===== config.mk =====
export PLATFORM = asap7
export DESIGN_NAME = ppu_vram_arbiter
export DESIGN_NICKNAME = d
export VERILOG_FILES = /design/src/rtl/ppu_vram_arbiter.sv
export SDC_FILE = /design/constraint.sdc
export NUM_CORES = 1
export LEC_CHECK = 0
export ABC_AREA = 0
export ABC_CLOCK_PERIOD_IN_PS = 518
export BUFFER_PORTS_ARGS = -buffer_cell BUFx2_ASAP7_75t_R
export CAP_MARGIN = 10
export CORE_UTILIZATION = 60
export CORNER = TC
export CTS_CLUSTER_SIZE = 24
export DETAILED_ROUTE_END_ITERATION = 12
export GPL_ROUTABILITY_DRIVEN = 1
export GPL_TIMING_DRIVEN = 1
export PLACE_DENSITY = 0.84
export SLEW_MARGIN = 20
export SYNTH_ARGS = -nofsm -noshare
export SYNTH_HDL_FRONTEND = slang
export SYNTH_SLANG_ARGS = --single-unit

===== constraint.sdc =====
# times in ps, capacitances in fF
create_clock -name clk -period 518 [get_ports clk]
set_clock_uncertainty 15 [all_clocks]
set_input_delay 25.9 -clock clk [delete_from_list [all_inputs] [get_ports clk]]
set_output_delay 25.9 -clock clk [all_outputs]
set_load 5 [all_outputs]

===== src/rtl/ppu_vram_arbiter.sv =====
// ppu_vram_arbiter: shares the single-port synchronous VRAM between the PPU
// renderer (always highest priority), a queue of CPU writes and a single
// pending CPU read. Memory-side outputs are combinational grant decodes, so
// an address driven in cycle N returns data on mem_rdata in cycle N+1.
//
// Ports:
//   clk, reset                 clock, synchronous active-high reset
//   render_en/req/addr         renderer request; render_rdata = mem_rdata
//   cpu_wr_valid/addr/data     CPU write push; cpu_wr_ready accepts it
//   cpu_rd_req/addr            CPU read request pulse
//   cpu_rd_busy/valid/data     read status, one-cycle valid, registered data
//   mem_addr/we/wdata/rdata    VRAM port
//   fifo_level, overflow       queued write count, sticky dropped-write flag
module ppu_vram_arbiter #(
    parameter int unsigned ADDR_W = 16,
    parameter int unsigned DATA_W = 8,
    parameter int unsigned DEPTH  = 8,
    parameter int unsigned LVL_W  = $clog2(DEPTH) + 1
) (
    input  logic              clk,
    input  logic              reset,
    input  logic              render_en,
    input  logic              render_req,
    input  logic [ADDR_W-1:0] render_addr,
    output logic [DATA_W-1:0] render_rdata,
    input  logic              cpu_wr_valid,
    input  logic [ADDR_W-1:0] cpu_wr_addr,
    input  logic [DATA_W-1:0] cpu_wr_data,
    output logic              cpu_wr_ready,
    input  logic              cpu_rd_req,
    input  logic [ADDR_W-1:0] cpu_rd_addr,
    output logic              cpu_rd_busy,
    output logic              cpu_rd_valid,
    output logic [DATA_W-1:0] cpu_rd_data,
    output logic [ADDR_W-1:0] mem_addr,
    output logic              mem_we,
    output logic [DATA_W-1:0] mem_wdata,
    input  logic [DATA_W-1:0] mem_rdata,
    output logic [LVL_W-1:0]  fifo_level,
    output logic              overflow
);

    localparam int unsigned PTR_W = $clog2(DEPTH);

    typedef struct packed {
        logic [ADDR_W-1:0] addr;
        logic [DATA_W-1:0] data;
    } wr_entry_t;

    typedef enum logic [1:0] {
        ST_IDLE,
        ST_RD_WAIT,
        ST_DONE
    } state_t;

    state_t            state;
    state_t            state_nxt;
    wr_entry_t         fifo_mem [DEPTH];
    wr_entry_t         head;
    logic [PTR_W-1:0]  wr_ptr;
    logic [PTR_W-1:0]  rd_ptr;
    logic              rd_pending;
    logic [ADDR_W-1:0] rd_addr_q;
    logic              fifo_empty;
    logic              fifo_full;
    logic              render_grant;
    logic              push;
    logic              pop;
    logic              rd_accept;

    assign render_rdata = mem_rdata;
    assign render_grant = render_en && render_req;
    assign fifo_empty   = (fifo_level == '0);
    assign fifo_full    = (fifo_level == LVL_W'(DEPTH));
    assign head         = fifo_mem[rd_ptr];

    // Writes stall while a read is outstanding to keep read-after-write order.
    assign cpu_wr_ready = !fifo_full && !rd_pending && (state == ST_IDLE);
    assign cpu_rd_busy  = rd_pending || (state != ST_IDLE);
    assign push         = !reset && cpu_wr_valid && cpu_wr_ready;
    assign rd_accept    = !reset && cpu_rd_req && !cpu_rd_busy;

    // State register.
    always_ff @(posedge clk) begin
        if (reset) begin
            state <= ST_IDLE;
        end else begin
            state <= state_nxt;
        end
    end

    // Grant mux and next state. Reset gates the port so a queued write
    // cannot reach VRAM in the cycle reset is asserted.
    always_comb begin
        state_nxt = state;
        pop       = 1'b0;
        mem_addr  = render_addr;
        mem_we    = 1'b0;
        mem_wdata = '0;
        if (reset) begin
            mem_addr  = '0;
            state_nxt = ST_IDLE;
        end else begin
            if (render_grant) begin
                mem_addr = render_addr;
            end else if (!fifo_empty) begin
                pop       = 1'b1;
                mem_addr  = head.addr;
                mem_we    = 1'b1;
                mem_wdata = head.data;
            end else if (rd_pending && (state == ST_IDLE)) begin
                mem_addr  = rd_addr_q;
                state_nxt = ST_RD_WAIT;
            end
            case (state)
                ST_RD_WAIT: state_nxt = ST_DONE;
                ST_DONE:    state_nxt = ST_IDLE;
                default:    ;
            endcase
        end
    end

    // Write queue storage (no reset needed; validity tracked by pointers).
    always_ff @(posedge clk) begin
        if (push) begin
            fifo_mem[wr_ptr] <= '{addr: cpu_wr_addr, data: cpu_wr_data};
        end
    end

    // Queue pointers, level, read slot and read result.
    always_ff @(posedge clk) begin
        if (reset) begin
            wr_ptr       <= '0;
            rd_ptr       <= '0;
            fifo_level   <= '0;
            overflow     <= 1'b0;
            rd_pending   <= 1'b0;
            rd_addr_q    <= '0;
            cpu_rd_valid <= 1'b0;
            cpu_rd_data  <= '0;
        end else begin
            if (push) begin
                wr_ptr <= wr_ptr + PTR_W'(1);
            end
            if (pop) begin
                rd_ptr <= rd_ptr + PTR_W'(1);
            end
            case ({push, pop})
                2'b10:   fifo_level <= fifo_level + LVL_W'(1);
                2'b01:   fifo_level <= fifo_level - LVL_W'(1);
                default: ;
            endcase
            if (cpu_wr_valid && !cpu_wr_ready) begin
                overflow <= 1'b1;
            end
            if (rd_accept) begin
                rd_pending <= 1'b1;
                rd_addr_q  <= cpu_rd_addr;
            end
            // Data on mem_rdata now belongs to the address issued last cycle.
            if (state == ST_RD_WAIT) begin
                cpu_rd_data <= mem_rdata;
                rd_pending  <= 1'b0;
            end
            cpu_rd_valid <= (state == ST_RD_WAIT);
        end
    end

endmodule


# Word-level counts from Yosys, hierarchy flattened
# Memories as Yosys holds them, arrays and structs flattened. A register that Yosys moved wholly into a read port is not among the register bits.
# Index checks and enable logic that the tools add are counted.
dict set report word_totals {
  reg_bits 39
  latch_bits 0
  mem_bits_rw 192
  romBits 0
  input_bits 70
  output_inout_bits 49
  wordCells 62
  n_memories 1
}
# name words word_bits rd rd_ports_with_merged_regs wr line
set mem_list {}
lappend mem_list {fifo_mem 8 24 1 1 1 58} ;# wr_entry_t fifo_mem [DEPTH];
dict set report classes {
  addsub 4
  mul 0
  div 0
  magnitude_cmp 0
  eq_ne 6
  shift 0
  muxes 19
  n_bitwise 0
  n_reduce_logical 23
}
# operator count
set op_table {}
lappend op_table {{16-bit two-way mux} 4}
lappend op_table {{8-bit two-way mux} 3}
lappend op_table {{1-bit logical AND} 9}
lappend op_table {{4-bit case mux with 2 select lines} 1}
lappend op_table {{3-bit by 1-bit adder with 3-bit output, second input constant} 2}
lappend op_table {{2-bit two-way mux} 3}
lappend op_table {{3-bit two-way mux} 2}
lappend op_table {{3-bit nonzero test} 2}
lappend op_table {{1-bit logical NOT} 5}
lappend op_table {{1-bit two-way mux} 5}
lappend op_table {{4-bit by 1-bit adder with 4-bit output, second input constant} 1}
lappend op_table {{2-bit by 1-bit equality test with 1-bit output, second input constant} 2}
lappend op_table {{2-bit equality test, second input constant} 2}
lappend op_table {{4-bit equality test, second input constant} 1}
lappend op_table {{4-bit logical NOT} 1}
lappend op_table {{2-bit case mux with 2 select lines} 1}
lappend op_table {{2-bit nonzero test} 2}
lappend op_table {{4-bit by 1-bit subtractor with 4-bit output, second input constant} 1}
lappend op_table {{3-bit by 1-bit != test with 1-bit output, second input constant} 1}
lappend op_table {{3-bit AND reduction} 1}
lappend op_table {{2-bit logical NOT} 1}
lappend op_table {{2-bit OR reduction} 1}
lappend op_table {{1-bit logical OR} 1}

# Logic depth before layout (Yosys ltp)
# Gate-level depths: netlist of the first run.
dict set report logic_depth {
  depth_word 7
  depth_mapped 12
  mapped_depth_nobuf 10
}

# Worst setup path before layout of the first run
# Ideal clock, no wire load.
dict set report synth_timing {
  path_type {register -> register}
  start {register state[0]}
  end {register fifo_level[2]}
  setup_ps 20.0
  arrival_time_ps 332.3
  required_time_ps 483.0
  slack_ps 150.7
  stages_incl_launch_ff 13
  path_buffers 2
  period_less_slack_ps 367.3
  cell_sequence {DFFHQNx1 AND3x4 INVx3 AO21x1 BUFx6f OA21x2 BUFx2 FAx1 INVx1 OR3x1 AO21x1 NAND2x1 AO21x1}
}
dict set report synth_between {
  elab_chain_cells 5
  word_cells_on_any_way 7
  classes_between {2 x eq/ne; 1 x mux; 4 x reduce/logical}
}
# element line
set synth_rtl {}
lappend synth_rtl {{from (decl)} 56} ;# state_t state;
lappend synth_rtl {{from (signal assigned)} 88} ;# state <= state_nxt;
lappend synth_rtl {{2-bit logical NOT *} 78} ;# assign cpu_wr_ready = !fifo_full && !rd_pending && (state == ST_IDLE);
lappend synth_rtl {{1-bit logical AND *} 78}
lappend synth_rtl {{1-bit logical AND *} 80} ;# assign push = !reset && cpu_wr_valid && cpu_wr_ready;
lappend synth_rtl {{2-bit by 1-bit equality test with 1-bit output / 2-bit equality test (equally long branches)} 148} ;# case ({push, pop})
lappend synth_rtl {{4-bit case mux with 2 select lines / 2-bit nonzero test (equally long branches)} --}
lappend synth_rtl {{to (signal assigned)} 149} ;# 2'b10: fifo_level <= fifo_level + LVL_W'(1);
lappend synth_rtl {{to (signal assigned)} 150} ;# 2'b01: fifo_level <= fifo_level - LVL_W'(1);
lappend synth_rtl {{to (decl)} 39} ;# output logic [LVL_W-1:0] fifo_level,
# Every way passes the cells marked *; elsewhere a longest branch is shown, timed or not.
# A chain may end at the register's enable or synchronous reset.

==> results of run 1 <==
-- power by group through the flow --
| stage | combinational, mW | clock, mW | sequential, mW |
|---|---|---|---|
| floorplan | 0.560 | 0 | 0.832 |
| global placement | 0.629 | 0 | 0.839 |
| detailed placement | 0.636 | 0 | 0.840 |
| CTS | 0.692 | 0.436 | 0.823 |
| global route | 0.732 | 0.457 | 0.830 |
| finish | 0.704 | 0.438 | 0.824 |
-- stage by stage --
step           hold WS (ps)  std cells  instance area [sq um]  setup slack (ps)
2_1_floorplan          19.1       1243                    159               151
3_3_place_gp           39.4       1403                    165               127
3_5_place_dp           39.7       1403                    165               125
4_1_cts              0.0982       1683                    188              43.8
5_1_grt               0.802       1683                    188              22.1
6_report               3.39       1683                    188              9.38
-- worst paths after layout --
check | from | endpoint | slack (ps)
min reg2reg | rd_pending | rd_pending | 48
max | flip-flop | mem_addr[5] | 9
max reg2reg | state[0] | fifo_mem[2][22] | 96
min | mem_rdata[1] | cpu_rd_data[1] | 3
-- cell type report --
type                    count  area, sq um
clock inverters             1        0.102
fillers                  1183         74.8
repair buffers            369         27.6
well taps                 120         3.50
flip-flops and latches    234         68.3
multi-input cells         786         76.5
inverters                 123         5.47
clock buffers              50         7.04
-- worst register-to-register path: stages, from the launching register on --
cell	delay [ps]
DFFHQNx1	76
AND3x4	40
INVx3	9
AO21x1	47
INVx5	25
AND5x2	88
BUFx6f	55
NOR2x1	19
AO21x1	23
BUFx2	18
-- state kept, by name, indices dropped and copies added (netlist names), 2 cells and up, named ones only --
signal	count
cpu_rd_data	8
fifo_level	4
fifo_mem	192
rd_addr_q	16
rd_ptr	3
state	2
wr_ptr	3
-- cells in the mapped netlist --
cell type	n
OA211x2	128
DFFHQNx1	234
BUFx4f	1
FAx1	1
BUFx3	16
NOR2x1	101
OR5x1	4
INVx3	1
AND4x1	2
AND5x2	4
XOR2x2	1
OAI21x1	2
OR3x1	51
AOI21x1	17
AO21x1	101
AO32x1	8
BUFx2	60
AND3x1	17
OR4x1	3
OR2x2	3
INVx1	121
XNOR2x2	1
AND2x2	5
INVx5	1
NAND2x1	215
AO21x2	19
AND3x4	1
BUFx6f	23
OA21x2	100
OA22x2	1
AND5x1	1
-- timing repair --
action,CTS,global route
hold buffers,229,0
setup endpoints to repair,0,3
gates resized for setup,0,0
endpoints found under the hold margin,230,0
-- cells by family after synthesis --
family	after synthesis	synth area share (%)
AO/OA/AOI/OAI	376	24.6
XOR/XNOR	2	0.201
adder cells (fa/ha/maj)	1	0.128
buffers and inverters	223	9.23
flip-flops	234	42.8
AND/OR/NAND/NOR	407	23.1
-- layer usage --
| layer | vias up | part of all wire (%) |
|---|---|---|
| M1 | 4748 | - |
| M2 | 6449 | 35 |
| M3 | 835 | 50 |
| M4 | 107 | 13 |
| M5 | 0 | 2.6 |
| M6 | 0 | 0 |
| M7 | - | 0 |
==> flow_metrics.env, run 1 <==
export IMPL_cts_tree="done"
export IMPL_layout_area_overhead_vs_synth_pct=18.2
export IMPL_finalSetupViolCount=0
export IMPL_drv_cap=0
export IMPL_drcViolationCount=0
export IMPL_port_buffers=118
export IMPL_clkTransAtPathRegs_ps=18
export IMPL_grt_pass1_wl_mm=5.59
export IMPL_cts_root_buf="BUFx4"
export IMPL_synth_area_leaders="DFFHQNx1 43%, NAND2x1 12%, OA211x2 9.4%"
export IMPL_yosysSeqAreaShare_pct=42.8
export IMPL_synthDistinctLibCells=31
export IMPL_ys_seq_elements=234
export IMPL_grt_pass1_vias=11300
export IMPL_final_util_pct=71.6
export IMPL_synthCells=1243
export IMPL_drive_above_1_share_pct=43.9
export IMPL_grt_max_degree=121
export IMPL_fin_crit_ps=509
export IMPL_rsz0062_at_grt="false"
export IMPL_syn_cell_area_sq_um=159
export IMPL_dieArea_sq_um=335
export IMPL_fmax_mhz=1970
export IMPL_yosysTopAreaCell="DFFHQNx1"
export IMPL_combPwrFrac_pct=35.8
export IMPL_avgRoutedWirePerCell_microns=2.08
export IMPL_hold_depth=6
export IMPL_end_kind="primary output"
export IMPL_die_h_microns=18.3
export IMPL_max_vdd_ir_drop_v=0.00618
export IMPL_power_total_mw=1.97
export IMPL_critPathSlowestCell="DFFHQNx3"
export IMPL_htreeDepth=1
export IMPL_diodes=0
export IMPL_first_iter_violations=353
export IMPL_via_per_inst=7.21
export IMPL_gr_usage_m2_pct=28.4
export IMPL_slowest_delay_ps=73
export IMPL_intPower_mw=1.35
export IMPL_mostFrequentLayoutCells="355 x BUFx2, 233 x DFFHQNx1, 215 x NAND2x1"
export IMPL_crit_type="flip-flop to primary output"
export IMPL_wl_m3_mm=1.74
export IMPL_m3_usage_pct=25.6
export IMPL_syn_nets=1314
export IMPL_outcome="finished clean"
export IMPL_startpoint_type="flip-flop"
export IMPL_crit_arrival_ps=468
export IMPL_grt_use_m4_pct=3.87
export IMPL_crit_chain="BUFx10 > OA211x2 > OR3x1 > AO21x1 > OA211x2 > BUFx2"
export IMPL_final_common_cell="BUFx2"
export IMPL_ant_nets=0
export IMPL_clk_latency_ps=100
export IMPL_dpl_hpwl_mm=1.88
export IMPL_vias=12100
export IMPL_postCtsSetupBuffers=0
export IMPL_io_pin_count=119
export IMPL_wl_m2_mm=1.22
export IMPL_ys_warn_count=1
export IMPL_cts_sinks=234
export IMPL_grtUsageTotal_pct=12.4
export IMPL_reg2reg_depth=9
export IMPL_cpMostUsedCell="OA211x2"
export IMPL_hold_viol_final=0
export IMPL_drt_wl_total_mm=3.51
export IMPL_gr_total_overflow=0
export IMPL_cp_buffers_inverters=2
export IMPL_cp_depth=6
export IMPL_power_leakage_nw=169
export IMPL_clockBufferDepth=3
export IMPL_crit_required_ps=477
export IMPL_grt_busiest_layer="M2"
export IMPL_sw_frac_of_total_pct=31.2
export IMPL_min_path_type="primary input to flip-flop"
export IMPL_dr_wl_m4_microns=453
export IMPL_place_congestion=0.548
export IMPL_power_density_mw_per_mm2=10400
export IMPL_nets=1613
export IMPL_clock_power_share_pct=22.3
export IMPL_switchingPower_mw=0.614
export IMPL_core_sq_um=263
export IMPL_die_x_microns=18.3
export IMPL_numCtsBuffers=28
export IMPL_fin_tns_setup_ps=0
export IMPL_firstDrtPassIters=4
export IMPL_slew_viol_final=0
export IMPL_rows=60
export IMPL_seq_power_share_pct=41.9
export IMPL_crit_path_max_fanout=120
export IMPL_avgSynthCellArea_sq_um=0.128
export IMPL_synth_top_area_share_pct=42.8
export IMPL_period_share_pct=98.2
export IMPL_worst_slew_pin_slew_ps=195
export IMPL_path_delay_family="compound AO/OA/AOI/OAI gates"
export IMPL_relSlewSlack_pct=39.1
export IMPL_start_util_pct=60.5
Power figures use the tool's default switching activity.
==> run 2: changes to the inputs <==
--- a/config.mk
+++ b/config.mk
@@ -9,13 +9,13 @@
 export ABC_CLOCK_PERIOD_IN_PS = 518
 export BUFFER_PORTS_ARGS = -buffer_cell BUFx2_ASAP7_75t_R
 export CAP_MARGIN = 10
-export CORE_UTILIZATION = 60
+export CORE_UTILIZATION = 40
 export CORNER = TC
 export CTS_CLUSTER_SIZE = 24
 export DETAILED_ROUTE_END_ITERATION = 12
 export GPL_ROUTABILITY_DRIVEN = 1
 export GPL_TIMING_DRIVEN = 1
-export PLACE_DENSITY = 0.84
+export PLACE_DENSITY = 0.62
 export SLEW_MARGIN = 20
 export SYNTH_ARGS = -nofsm -noshare
 export SYNTH_HDL_FRONTEND = slang
==> run 2 against run 1 <==
First-iteration DRC count down 45%. Sequential share of layout area down 0.30 points. Clock power down 4%. Count of clock-buffer cells in the layout down 1. Power down 1.3%. Critical path type unchanged. Highest routed layer unchanged.
==> flow_metrics.env, run 2 (same netlist as run 1, synthesis figures left out) <==
export IMPL_power_density_mw_per_mm2=10200
export IMPL_clkTransAtPathRegs_ps=16
export IMPL_numCtsBuffers=29
export IMPL_drt_wl_total_mm=3.42
export IMPL_vias=11800
export IMPL_fin_ws_ps=20.3
export IMPL_avgRoutedWirePerCell_microns=1.99
export IMPL_io_pin_count=119
export IMPL_fmax_mhz=2010
export IMPL_dp_cells=1427
export IMPL_end_kind="primary output"
export IMPL_finalSetupViolCount=0
export IMPL_nFillCells=2054
export IMPL_outcome="finished clean"
export IMPL_fin_tns_setup_ps=0
export IMPL_post_cts_resize_count=0
export IMPL_cts_root_buf="BUFx4"
export IMPL_reg_top3="fifo_mem x192, rd_addr_q x16, cpu_rd_data x8"
export IMPL_mostFrequentLayoutCells="378 x BUFx2, 233 x DFFHQNx1, 215 x NAND2x1"
export IMPL_gr_usage_m2_pct=20.1
export IMPL_drv_cap=0
export IMPL_stdcell_count=1721
export IMPL_clk_latency_ps=104
export IMPL_period_share_pct=96.1
export IMPL_rows=73
export IMPL_htreeDepth=1
export IMPL_slew_viol_final=0
export IMPL_min_path_type="primary input to flip-flop"
export IMPL_holdBufCountCts=244
export IMPL_rsz0062_at_grt="false"
export IMPL_firstDrtPassIters=4
export IMPL_diodes=0
export IMPL_die_x_microns=22.0
export IMPL_place_congestion=0.533
export IMPL_crit_path_max_fanout=80
export IMPL_grt_pass1_vias=10900
export IMPL_grt_pass1_wl_mm=5.40
export IMPL_start_util_pct=40.6
export IMPL_layout_area_overhead_vs_synth_pct=19.2
export IMPL_fin_crit_ps=498
export IMPL_clockBufferDepth=3
export IMPL_startpoint_type="flip-flop"
export IMPL_ant_nets=0
export IMPL_grt_max_degree=113
export IMPL_grtUsageTotal_pct=8.53
export IMPL_regMostFlops="fifo_mem"
export IMPL_final_util_pct=48.4
export IMPL_dieArea_sq_um=482
export IMPL_nets=1627
export IMPL_grt_use_m4_pct=1.52
export IMPL_core_sq_um=393
export IMPL_final_common_cell="BUFx2"
export IMPL_m3_usage_pct=17.6
export IMPL_via_per_inst=6.84
export IMPL_pre_cts_ws_ps=105
export IMPL_drive_above_1_share_pct=44.3
export IMPL_grt_busiest_layer="M2"
export IMPL_gr_total_overflow=0
export IMPL_dpl_hpwl_mm=1.91
export IMPL_crit_required_ps=477
export IMPL_power_total_mw=1.94
export IMPL_crit_type="flip-flop to primary output"
export IMPL_max_vdd_ir_drop_v=0.00473
export IMPL_postCtsSetupBuffers=0
export IMPL_power_leakage_nw=171
export IMPL_first_iter_violations=194
export IMPL_largest_reg_flops=192
export IMPL_cts_sinks=234
export IMPL_cts_tree="done"
export IMPL_port_buffers=118
export IMPL_die_h_microns=22.0
export IMPL_reg2reg_setup_slack_ps=72
export IMPL_worst_slew_pin_slew_ps=223
export IMPL_hold_viol_final=0
export IMPL_crit_arrival_ps=457
export IMPL_drcViolationCount=0
export IMPL_relSlewSlack_pct=30.5
## run 2: worst paths after layout
kind,from,endpoint,cells after the start
setup / recovery,flip-flop,mem_addr[10],6
hold / removal,cpu_rd_addr[2],rd_addr_q[2],6
setup reg to reg,state[1],fifo_mem[0][2],9
hold reg to reg,rd_pending,rd_pending,1
## run 2: critical path, stage by stage (launching register included)
cell      delay, ps
DFFHQNx3         73
BUFx6f           40
OA211x2          69
OR3x1            30
AO21x1           26
OA211x2          40
BUFx2            28
## run 2: cell type report
class | count | area, sq um | share of cell area (%)
Clock buffer | 49 | 6.66 | 3.51
Multi-Input combinational cell | 786 | 76.5 | 40.2
Clock inverter | 1 | 0.0729 | 0.0384
Tap cell | 146 | 4.26 | 2.24
Inverter | 123 | 5.47 | 2.88
Timing Repair Buffer | 382 | 28.8 | 15.2
Sequential cell | 234 | 68.3 | 35.9
## run 2: metal layers
| metal | part of all wire (%) | vias up | routed length, microns |
|---|---|---|---|
| M7 | 0 | - | 0 |
| M6 | 0 | 0 | 0 |
| M5 | 3.5 | 0 | 121 |
| M4 | 6.7 | 148 | 230 |
| M3 | 49 | 518 | 1670 |
| M2 | 41 | 6330 | 1410 |
| M1 | - | 4774 | - |
## run 2: report_power, final
part | total (mW) | internal [mW] | switching (mW)
Combinational | 0.698 | 0.375 | 0.323
Sequential | 0.822 | 0.734 | 0.0881
Clock | 0.421 | 0.233 | 0.188
Total | 1.94 | 1.34 | 0.599
## run 2: per-stage QoR
step | cell area [sq um] | hold slack [ps]
after floorplan | 159 | 19.1
after global placement | 165 | 40.2
after detailed placement | 166 | 39.9
after CTS | 190 | 2.54
after global routing | 190 | 1.43
final | 190 | 6.53
==> run 3: changes to the inputs <==
--- a/config.mk
+++ b/config.mk
@@ -6,16 +6,16 @@
 export NUM_CORES = 1
 export LEC_CHECK = 0
 export ABC_AREA = 0
-export ABC_CLOCK_PERIOD_IN_PS = 518
+export ABC_CLOCK_PERIOD_IN_PS = 560
 export BUFFER_PORTS_ARGS = -buffer_cell BUFx2_ASAP7_75t_R
 export CAP_MARGIN = 10
-export CORE_UTILIZATION = 40
+export CORE_UTILIZATION = 60
 export CORNER = TC
 export CTS_CLUSTER_SIZE = 24
 export DETAILED_ROUTE_END_ITERATION = 12
 export GPL_ROUTABILITY_DRIVEN = 1
 export GPL_TIMING_DRIVEN = 1
-export PLACE_DENSITY = 0.62
+export PLACE_DENSITY = 0.84
 export SLEW_MARGIN = 20
 export SYNTH_ARGS = -nofsm -noshare
 export SYNTH_HDL_FRONTEND = slang
==> constraint.sdc (replaced) <==
# times in ps, capacitances in fF
create_clock -name clk -period 560 [get_ports clk]
set_clock_uncertainty 15 [all_clocks]
set_input_delay 28 -clock clk [delete_from_list [all_inputs] [get_ports clk]]
set_output_delay 28 -clock clk [all_outputs]
set_load 5 [all_outputs]
==> run 3 against run 2 <==
Flip-flop and latch count unchanged. Count of clock-buffer cells in the layout stayed put. Wire length up 2.4%. Final cell count fell by 2.6%. Non-clock buffer count decreased by 17. First-iteration DRC count grew 49%. Largest power group unchanged.
==> flow_metrics.env, run 3 (same netlist as run 1, synthesis figures left out) <==
export IMPL_grt_pass1_vias=10900
export IMPL_place_congestion=0.546
export IMPL_dieArea_sq_um=335
export IMPL_core_sq_um=263
export IMPL_regMostFlops="fifo_mem"
export IMPL_diodes=0
export IMPL_layout_area_overhead_vs_synth_pct=18.8
export IMPL_multiInputGateArea_sq_um=76.5
export IMPL_grt_pass1_wl_mm=5.38
export IMPL_mostFrequentLayoutCells="347 x BUFx2, 233 x DFFHQNx1, 215 x NAND2x1"
export IMPL_register_area_sq_um=68.3
export IMPL_crit_path_max_fanout=84
export IMPL_cts_root_buf="BUFx4"
export IMPL_hold_viol_final=0
export IMPL_gr_total_overflow=0
export IMPL_ant_nets=0
export IMPL_vias=12200
export IMPL_nets=1608
export IMPL_rsz0062_at_grt="false"
export IMPL_reg_top3="fifo_mem x192, rd_addr_q x16, cpu_rd_data x8"
export IMPL_grt_max_degree=193
export IMPL_nFillCells=1161
export IMPL_cts_tree="done"
export IMPL_period_share_pct=98.4
export IMPL_fmax_mhz=1820
export IMPL_holdWs_ps=8.44
export IMPL_power_leakage_nw=172
export IMPL_crit_arrival_ps=508
export IMPL_outcome="finished clean"
export IMPL_drv_cap=0
export IMPL_relSlewSlack_pct=29.3
export IMPL_clkTransAtPathRegs_ps=17
export IMPL_drt_wl_total_mm=3.51
export IMPL_dpl_hpwl_mm=1.81
export IMPL_final_common_cell="BUFx2"
export IMPL_worst_slew_pin_slew_ps=226
export IMPL_port_buffers=118
export IMPL_grtUsageTotal_pct=11.9
export IMPL_startpoint_type="flip-flop"
export IMPL_power_density_mw_per_mm2=9720
export IMPL_crit_required_ps=517
export IMPL_largest_reg_flops=192
export IMPL_die_x_microns=18.3
export IMPL_io_pin_count=119
export IMPL_clockBufferDepth=3
export IMPL_end_kind="primary output"
export IMPL_numCtsBuffers=27
export IMPL_cts_sinks=234
export IMPL_post_cts_resize_count=0
export IMPL_htreeDepth=1
export IMPL_min_path_type="primary input to flip-flop"
export IMPL_crit_type="flip-flop to primary output"
export IMPL_fin_tns_setup_ps=0
export IMPL_slew_viol_final=0
export IMPL_start_util_pct=60.5
export IMPL_fin_crit_ps=551
export IMPL_drcViolationCount=0
export IMPL_avgRoutedWirePerCell_microns=2.09
export IMPL_via_per_inst=7.27
export IMPL_finalSetupViolCount=0
export IMPL_max_vdd_ir_drop_v=0.00716
export IMPL_first_iter_violations=290
export IMPL_drive_above_1_share_pct=43.7
export IMPL_clk_latency_ps=100
export IMPL_die_h_microns=18.3
export IMPL_rows=60
export IMPL_firstDrtPassIters=4
[run 3: cell types whose count changed in the layout (fill, tap and decap cells not counted)]
cell / delta
BUFx2: -31
BUFx4f: +10
BUFx6f: -7
BUFx3: +6
BUFx10: +2
BUFx16f: +2
BUFx24: +2
BUFx8: -1
INVx3: -1
[run 3: routing by layer]
layer	global-route usage [%]	vias up	wire, microns
M7	0	-	1
M6	0	2	0
M5	2.25	2	89
M4	2.37	103	461
M3	23.9	883	1700
M2	29.3	6461	1260
M1	-	4737	-
[run 3: final timing paths]
path / start / to / slack [ps] / depth (start not counted)
hold / removal: mem_rdata[7] / cpu_rd_data[7] / 8 / 6
setup / recovery: flip-flop / mem_addr[10] / 9 / 7
hold reg to reg: rd_pending / rd_pending / 49 / 1
setup reg to reg: state[1] / fifo_mem[1][1] / 127 / 10
[run 3: cell type report]
class | count | share of cell area, %
Multi-Input combinational cell | 786 | 40.4
Sequential cell | 234 | 36.0
Timing Repair Buffer | 365 | 15.1
Clock buffer | 49 | 3.78
Inverter | 123 | 2.89
Tap cell | 120 | 1.85
[run 3: worst max-delay path: stages (launching register included)]
cell and delay (ps):
DFFHQNx3 69, BUFx10 37, BUFx24 39, OA211x2 70
OR3x1 31, AO21x1 28, OA211x2 42, BUFx2 29
[run 3: report_power, final]
group | internal, mW | switching (mW) | total [mW]
clock | 0.233 | 0.175 | 0.408
combinational | 0.358 | 0.311 | 0.669
sequential | 0.678 | 0.0847 | 0.763
[run 3: through the flow]
| step | power [mW] | instance area, sq um | instances | util (%) | worst slack [ps] |
|---|---|---|---|---|---|
| 4_1_cts | 1.80 | 187 | 1668 | 71.2 | 45.5 |
| 5_1_grt | 1.89 | 189 | 1677 | 71.9 | 2.70 |
| 3_3_place_gp | 1.36 | 164 | 1400 | 62.4 | 151 |
| 6_report | 1.84 | 189 | 1677 | 71.9 | 9.10 |
| 2_1_floorplan | 1.29 | 159 | 1243 | - | 193 |
| 3_5_place_dp | 1.37 | 164 | 1400 | 62.4 | 143 |
[run 3: timing repair]
item                                    4_1_cts  5_1_grt
setup buffers                                 0        0
hold endpoints to repair                    228       11
endpoints found under the setup margin        0       11
hold buffers                                219        4
